## src/rtl/kuz_pkg.sv

```systemverilog
// kuz_pkg: shared types and constants for the Kuznyechik core scheduler.
//   KEY_W / BLK_W : key and block widths of the cipher core.
//   kuz_state_e   : scheduler sequencing states.
//   wrap_idx      : modular index helper used by the round-robin arbiter.
package kuz_pkg;

    localparam int unsigned KEY_W = 256;
    localparam int unsigned BLK_W = 128;

    typedef enum logic [2:0] {
        ST_IDLE,
        ST_DROP,
        ST_KEY,
        ST_RUN,
        ST_RESP,
        ST_ABORT
    } kuz_state_e;

    function automatic int unsigned wrap_idx(input int unsigned base,
                                             input int unsigned off,
                                             input int unsigned n);
        return (base + off) % n;
    endfunction

endpackage

```

## src/rtl/kuz_rr_arbiter.sv

```systemverilog
// kuz_rr_arbiter: round-robin grant over N_REQ requesters.
//   req_valid [N_REQ-1:0] : pending requests.
//   rr_ptr    [PTR_W-1:0] : highest-priority index for this decision.
//   grant     [N_REQ-1:0] : one-hot grant, first valid index at or after rr_ptr.
//   grant_idx [PTR_W-1:0] : binary index of the granted requester.
//   grant_any             : some requester is granted.
module kuz_rr_arbiter
    import kuz_pkg::*;
#(
    parameter int unsigned N_REQ = 2,
    parameter int unsigned PTR_W = $clog2(N_REQ)
) (
    input  logic [N_REQ-1:0] req_valid,
    input  logic [PTR_W-1:0] rr_ptr,
    output logic [N_REQ-1:0] grant,
    output logic [PTR_W-1:0] grant_idx,
    output logic             grant_any
);

    logic [PTR_W-1:0] cand;

    always_comb begin
        grant     = '0;
        grant_idx = '0;
        grant_any = 1'b0;
        cand      = '0;
        for (int unsigned off = 0; off < N_REQ; off++) begin
            cand = PTR_W'(wrap_idx(32'(rr_ptr), off, N_REQ));
            if (!grant_any && req_valid[cand]) begin
                grant[cand] = 1'b1;
                grant_idx   = cand;
                grant_any   = 1'b1;
            end
        end
    end

endmodule

```

## src/rtl/kuz_scheduler.sv

```systemverilog
// kuz_scheduler: shares one Kuznyechik encryption core between N_REQ requesters.
//   clk, rst_n            : clock (rising edge), async active-low reset.
//   req_valid/req_ready   : per-requester request handshake (ready = grant in IDLE).
//   req_key, req_word     : packed per-requester key (256b) and block (128b), index 0 in LSBs.
//   rsp_valid/rsp_ready   : per-requester response handshake, only the owner's ready counts.
//   rsp_word, rsp_err     : shared ciphertext bus and timeout flag, held through RESP.
//   core_read_key/_input_key   : key-load level and key to the core.
//   core_read_word/_input_word : block-start level and block to the core.
//   core_output_word, core_write, core_ready : core result, result pulse, expansion done.
module kuz_scheduler
    import kuz_pkg::*;
#(
    parameter int unsigned N_REQ       = 2,
    parameter int unsigned TIMEOUT_CYC = 4096
) (
    input  logic                   clk,
    input  logic                   rst_n,
    input  logic [N_REQ-1:0]       req_valid,
    input  logic [N_REQ*KEY_W-1:0] req_key,
    input  logic [N_REQ*BLK_W-1:0] req_word,
    output logic [N_REQ-1:0]       req_ready,
    output logic [N_REQ-1:0]       rsp_valid,
    input  logic [N_REQ-1:0]       rsp_ready,
    output logic [BLK_W-1:0]       rsp_word,
    output logic                   rsp_err,
    output logic                   core_read_key,
    output logic [KEY_W-1:0]       core_input_key,
    output logic                   core_read_word,
    output logic [BLK_W-1:0]       core_input_word,
    input  logic [BLK_W-1:0]       core_output_word,
    input  logic                   core_write,
    input  logic                   core_ready
);

    localparam int unsigned PTR_W = $clog2(N_REQ);
    localparam int unsigned WD_W  = $clog2(TIMEOUT_CYC);
    localparam logic [WD_W-1:0]  WD_LAST  = WD_W'(TIMEOUT_CYC - 1);
    localparam logic [PTR_W-1:0] PTR_LAST = PTR_W'(N_REQ - 1);

    kuz_state_e state, state_nxt;

    logic [PTR_W-1:0] rr_ptr;
    logic [PTR_W-1:0] owner;
    logic [PTR_W-1:0] grant_idx;
    logic [N_REQ-1:0] grant;
    logic             grant_any;
    logic             accept;

    logic [KEY_W-1:0] key_reg;
    logic [KEY_W-1:0] cached_key;
    logic [BLK_W-1:0] word_reg;
    logic             key_valid;
    logic [KEY_W-1:0] sel_key;
    logic [BLK_W-1:0] sel_word;
    logic             key_hit;

    logic [WD_W-1:0]  wd_cnt;
    logic             wd_expired;

    kuz_rr_arbiter #(
        .N_REQ (N_REQ),
        .PTR_W (PTR_W)
    ) u_arb (
        .req_valid (req_valid),
        .rr_ptr    (rr_ptr),
        .grant     (grant),
        .grant_idx (grant_idx),
        .grant_any (grant_any)
    );

    // Key/word of the granted requester.
    always_comb begin
        sel_key  = '0;
        sel_word = '0;
        for (int unsigned i = 0; i < N_REQ; i++) begin
            if (grant[i]) begin
                sel_key  = req_key[i*KEY_W +: KEY_W];
                sel_word = req_word[i*BLK_W +: BLK_W];
            end
        end
    end

    assign key_hit    = (sel_key == cached_key);
    assign accept     = (state == ST_IDLE) && grant_any;
    assign wd_expired = (wd_cnt == WD_LAST);

    // key_reg only changes on accept, and a changed key always passes through
    // DROP with read_key low, so the key bus is stable whenever read_key is high.
    assign core_input_key  = key_reg;
    assign core_input_word = word_reg;

    always_ff @(posedge clk or negedge rst_n) begin
        if (!rst_n) begin
            state <= ST_IDLE;
        end else begin
            state <= state_nxt;
        end
    end

    always_comb begin
        state_nxt      = state;
        req_ready      = '0;
        rsp_valid      = '0;
        core_read_key  = 1'b0;
        core_read_word = 1'b0;
        case (state)
            ST_IDLE: begin
                req_ready     = grant;
                // A loaded key stays presented between blocks so a hit skips expansion.
                core_read_key = key_valid;
                if (grant_any) begin
                    if (key_valid && key_hit) begin
                        state_nxt = ST_RUN;
                    end else if (key_valid) begin
                        state_nxt = ST_DROP;
                    end else begin
                        state_nxt = ST_KEY;
                    end
                end
            end
            ST_DROP: begin
                state_nxt = ST_KEY;
            end
            ST_KEY: begin
                core_read_key = 1'b1;
                // Completion in the expiry cycle takes priority over abort.
                if (core_ready) begin
                    state_nxt = ST_RUN;
                end else if (wd_expired) begin
                    state_nxt = ST_ABORT;
                end
            end
            ST_RUN: begin
                core_read_key  = 1'b1;
                core_read_word = 1'b1;
                if (core_write) begin
                    state_nxt = ST_RESP;
                end else if (wd_expired) begin
                    state_nxt = ST_ABORT;
                end
            end
            ST_RESP: begin
                rsp_valid[owner] = 1'b1;
                core_read_key    = key_valid;
                if (rsp_ready[owner]) begin
                    state_nxt = ST_IDLE;
                end
            end
            ST_ABORT: begin
                state_nxt = ST_RESP;
            end
            default: begin
                state_nxt = ST_IDLE;
            end
        endcase
    end

    always_ff @(posedge clk or negedge rst_n) begin
        if (!rst_n) begin
            rr_ptr     <= '0;
            owner      <= '0;
            key_reg    <= '0;
            word_reg   <= '0;
            cached_key <= '0;
            key_valid  <= 1'b0;
            wd_cnt     <= '0;
            rsp_word   <= '0;
            rsp_err    <= 1'b0;
        end else begin
            // Watchdog restarts on every state change and only runs in KEY/RUN.
            if (state_nxt != state) begin
                wd_cnt <= '0;
            end else if (state == ST_KEY || state == ST_RUN) begin
                wd_cnt <= wd_cnt + 1'b1;
            end

            if (accept) begin
                key_reg  <= sel_key;
                word_reg <= sel_word;
                owner    <= grant_idx;
                rr_ptr   <= (grant_idx == PTR_LAST) ? '0 : grant_idx + 1'b1;
            end

            case (state)
                ST_DROP: begin
                    key_valid <= 1'b0;
                end
                ST_KEY: begin
                    if (core_ready) begin
                        cached_key <= key_reg;
                        key_valid  <= 1'b1;
                    end
                end
                ST_RUN: begin
                    if (core_write) begin
                        rsp_word <= core_output_word;
                        rsp_err  <= 1'b0;
                    end
                end
                ST_ABORT: begin
                    key_valid <= 1'b0;
                    rsp_word  <= '0;
                    rsp_err   <= 1'b1;
                end
                default: begin
                end
            endcase
        end
    end

endmodule
```

## config.mk

```make
export PLATFORM = ihp-sg13g2
export DESIGN_NAME = kuz_scheduler
export DESIGN_NICKNAME = d
export VERILOG_FILES = /design/src/rtl/kuz_pkg.sv /design/src/rtl/kuz_rr_arbiter.sv /design/src/rtl/kuz_scheduler.sv
export SDC_FILE = /design/constraint.sdc
export NUM_CORES = 2
export LEC_CHECK = 0
export BUFFER_PORTS_ARGS = -buffer_cell sg13g2_buf_2
export CAP_MARGIN = 10
export CORE_AREA = 18 18 475 478
export CTS_CLUSTER_SIZE = 4
export DETAILED_ROUTE_END_ITERATION = 16
export DIE_AREA = 0 0 493 496
export PLACE_DENSITY = 0.6
export SLEW_MARGIN = 20
export SYNTH_ARGS = -nofsm -noshare
export SYNTH_HDL_FRONTEND = slang
export SYNTH_SLANG_ARGS = --single-unit
```

## constraint.sdc

```tcl
create_clock -name clk -period 2.94 [get_ports clk]
set_input_delay 0.588 -clock clk [delete_from_list [all_inputs] [get_ports clk]]
set_output_delay 0.588 -clock clk [all_outputs]
set_load 0.03 [all_outputs]
```

==> qor.yml <==
status:
  status: "finished with violations"
  failed_checks: "fanout limit"
worst_setup_path:
  setup.worst_path.class: "in -> reg"
  crit_family: "simple AND/OR/NAND/NOR gates"
  rr_endpoint: "state[1]$_DFF_PN0_"
  worst_r2r_startpoint: "rr_ptr$_DFFE_PN0P_"
  critical_path_buf_inv_count: 4
  critical_path.startpoint_type: "primary input"
  path_cells: "buf_2 -> nand2b_2 -> buf_2 -> buf_1 -> a22oi_1 -> xnor2_1 -> nor4_2 -> nand4_1 -> nor4_1 -> buf_2 -> nand4_1 -> nor4_2 -> a21o_1"
  data_required_critical_path_ns: 3.25
  cp_common_cell: "sg13g2_buf_2"
  crit_slowest_cell: "sg13g2_nand4_1"
  critical_path.max_stage_delay_ns: 0.39
  r2r_slack_ns: 0.24
  critical_path_fanout_max: 8
  critical_path_depth: 13
  reg2regPathDepth: 12
  cp.arrival_ns: 3.11
  worst_setup_path_end_kind: "flip-flop"
drt:
  detailedRoute.firstPassIterationCount: 5
  finalWirelength_mm: 268
  vias: 36200
  route.antenna.remaining_nets: 0
  routed_via_density: 6.56
  wl_per_cell_um: 48.5
  detailedRoute.firstIterationViolations: 2498
  drcViolationCount: 0
timing:
  finalHoldWorstSlack_ns: 0.277
  worstMarginPinSlew_ns: 0.584
  worst_slew_margin_pct: 76.7
  grt_setup_unrepaired: "no"
  drv_slew: 0
  fmax_ghz: 0.358
  hold_viol_final: 0
  final-setup-viol-count: 0
  drv_fanout: 1
  worst_clock_skew_ns: 0.0261
  period_needed_ns: 2.80
  fin_crit_sh_pct: 95.1
clock_network:
  postCtsSetupRepairBufs: 0
  cts_tree: "done"
  clkLatencyLatePin_ns: 0.44
  cts_inserted_buffers: 246
  cts_h_tree_depth: 5
  postcts_resize_cnt: 1
  sinks_on_the_clock_net: 787
  clkTransAtPathRegs_ns: 0.02
  longest_clk_path_bufs: 4
  hold_buffers: 0
  clockRootBuffer: "sg13g2_buf_16"
die:
  rows: 121
  initial_utilization_pct: 32.1
  num_io_pins: 1423
  die_h_um: 496
  die-area_um2: 245000
  die-width_um: 493
  nWellTaps: 0
  core_ar_um2: 209000
hold_path:
  worst_hold_path_type: "reg -> reg"
  whs_endpoint: "core_input_word[57]$_DFFE_PN0P_"
  hold_path_startpoint: "core_input_word[57]$_DFFE_PN0P_"
  worst_hold_path.num_cells: 2
yosys:
  mappedNetlistNets: 4423
  synth_largest_area_cell: "sg13g2_dfrbpq_1"
  synth.top_cell.area_share_pct: 57.6
  ys_seq_area_share_pct: 57.6
  synth_seq_cells: 787
  post_synth_inst_count: 3519
  synth-warning-count: 1
  synth_area_um2: 67000
  ys_dominant_reg_cell: "sg13g2_dfrbpq_1"
  syn-mean-instance-area_um2: 19.0
  synth_most_common_cell: "sg13g2_dfrbpq_1"
  synth.top_cells.by_count: "787 x sg13g2_dfrbpq_1, 535 x sg13g2_a22oi_1, 419 x sg13g2_o21ai_1"
  top_cells_by_area_synth: "sg13g2_dfrbpq_1 58%, sg13g2_a22oi_1 8.7%, sg13g2_mux2_1 6.9%, sg13g2_o21ai_1 5.7%, sg13g2_nand2_1 4.5%"
  synthDistinctLibCells: 31
place:
  post-dp-hpwl_mm: 229
  placement.io_buffers: 1422
  place_congestion: 0.687
  place_area_um2: 81800
global_route:
  grt_antenna_before_repair: 33
  grt_max_degree: 17
  grt_first_pass_wirelength_mm: 352
  first_global_vias: 36500
  overflow: 0
  grt.total_usage_pct: 13.5
cells_and_area:
  nNetsFinal: 6420
  final_layout_size_suffix_gt1_share_pct: 31.9
  final_core_utilization_pct: 44.7
  postLayoutCellArea_um2: 93200
  area_growth_pct: 39.2
power_and_ir_drop:
  worst_ir_drop_vdd_mv: 13.8
  leakagePower_nw: 7990
  power-per-cell-area_nw_per_um2: 578
flow_run:
  max_cap_viol_count: 0
-- layout by cell type, fill, tap and decap left out, types with 4 or more instances in the layout --
cell type / instances
sg13g2_buf_2: 1473
sg13g2_dfrbpq_1: 787
sg13g2_a22oi_1: 535
sg13g2_buf_1: 523
sg13g2_o21ai_1: 419
sg13g2_nand2_1: 416
sg13g2_and2_1: 283
sg13g2_mux2_1: 255
sg13g2_buf_16: 251
sg13g2_inv_1: 139
sg13g2_xnor2_1: 96
sg13g2_xor2_1: 91
sg13g2_nor2_1: 64
sg13g2_nand4_1: 42
sg13g2_nor4_1: 36
sg13g2_a21oi_1: 23
sg13g2_buf_8: 21
sg13g2_or2_1: 19
sg13g2_buf_4: 11
sg13g2_antennanp: 8
sg13g2_nand2b_1: 5
sg13g2_nand3_1: 5
sg13g2_or4_1: 4
sg13g2_nor2b_1: 4
-- sequential cells by signal, summed over array words and instances, names as in the netlist --
signal,count
state,3
key_valid,1
wd_cnt,12
core_input_word,128
owner,1
rsp_word,128
core_input_key,256
rsp_err,1
cached_key,256
rr_ptr,1
-- area by class of cell --
class | instances | area, um2
Multi-Input combinational cell | 2315 | 24700
Antenna cell | 8 | 43.5
Fill cell | 12300 | 116000
Sequential cell | 787 | 38600
Clock buffer | 251 | 11400
Timing Repair Buffer | 2028 | 17800
Clock inverter | 1 | 5.44
Inverter | 138 | 751
-- worst register-to-register path, stage delays in order (launching register included) --
cell             delay [ns]
sg13g2_dfrbpq_1        0.19
sg13g2_nand2b_2        0.27
sg13g2_buf_2           0.18
sg13g2_buf_1           0.17
sg13g2_a22oi_1         0.21
sg13g2_xnor2_1         0.12
sg13g2_nor4_2          0.26
sg13g2_nand4_1         0.39
sg13g2_nor4_1          0.22
sg13g2_buf_2           0.12
sg13g2_nand4_1         0.18
sg13g2_nor4_2          0.15
sg13g2_a21o_1          0.14
-- cell families (layout without fill, tap and decap cells) --
| family | Yosys count | in the layout | share of synthesized area, % |
|---|---|---|---|
| other | 0 | 8 | 0 |
| and+or+nand+nor | 891 | 891 | 11.1 |
| AOI/OAI and AO/OA | 982 | 982 | 14.8 |
| DFF | 787 | 787 | 57.6 |
| muxes | 255 | 255 | 6.91 |
| buffers and inverters | 417 | 2418 | 5.57 |
| xor gates and xnor gates | 187 | 187 | 4.05 |
-- where the power goes --
group	internal, W	total (W)	switching [W]
Clock	0.0124	0.0170	0.00462
Combinational	0.00526	0.0144	0.00914
Sequential	0.0205	0.0225	0.00199
Total	0.0381	0.0539	0.0157
-- worst max path at each step --
| stage | from | endpoint | slack (ns) |
|---|---|---|---|
| 2_1_floorplan | req_valid[0] | req_ready[1] | 0.86 |
| 3_3_place_gp | req_valid[0] | state[1]$_DFF_PN0_ | -0.76 |
| 3_5_place_dp | req_valid[0] | state[1]$_DFF_PN0_ | -0.73 |
| 4_1_cts | rr_ptr$_DFFE_PN0P_ | state[1]$_DFF_PN0_ | 0.06 |
| 5_1_grt | rr_ptr$_DFFE_PN0P_ | state[1]$_DFF_PN0_ | 0.008 |
| 6_report | req_valid[0] | state[1]$_DFF_PN0_ | 0.14 |
-- through the flow --
step | std cells | total power [W] | setup WS, ns | TNS (ns)
global route | 5528 | 0.0558 | 0.00762 | 0
detailed placement | 5268 | 0.0368 | -0.732 | -1.29
finish | 5528 | 0.0539 | 0.143 | 0
global placement | 5268 | 0.0367 | -0.764 | -0.993
CTS | 5520 | 0.0539 | 0.0586 | 0
floorplan | 3519 | 0.0302 | 0.857 | 0
-- per-layer routing --
metal	routed length, um	global-route usage (%)	share of wire, %
Metal5	1420	0.125	0.53
Metal4	13300	0.860	5.0
Metal3	129000	23.8	48
Metal2	124000	29.9	46
No activity file was read; power rests on OpenSTA's default activity.
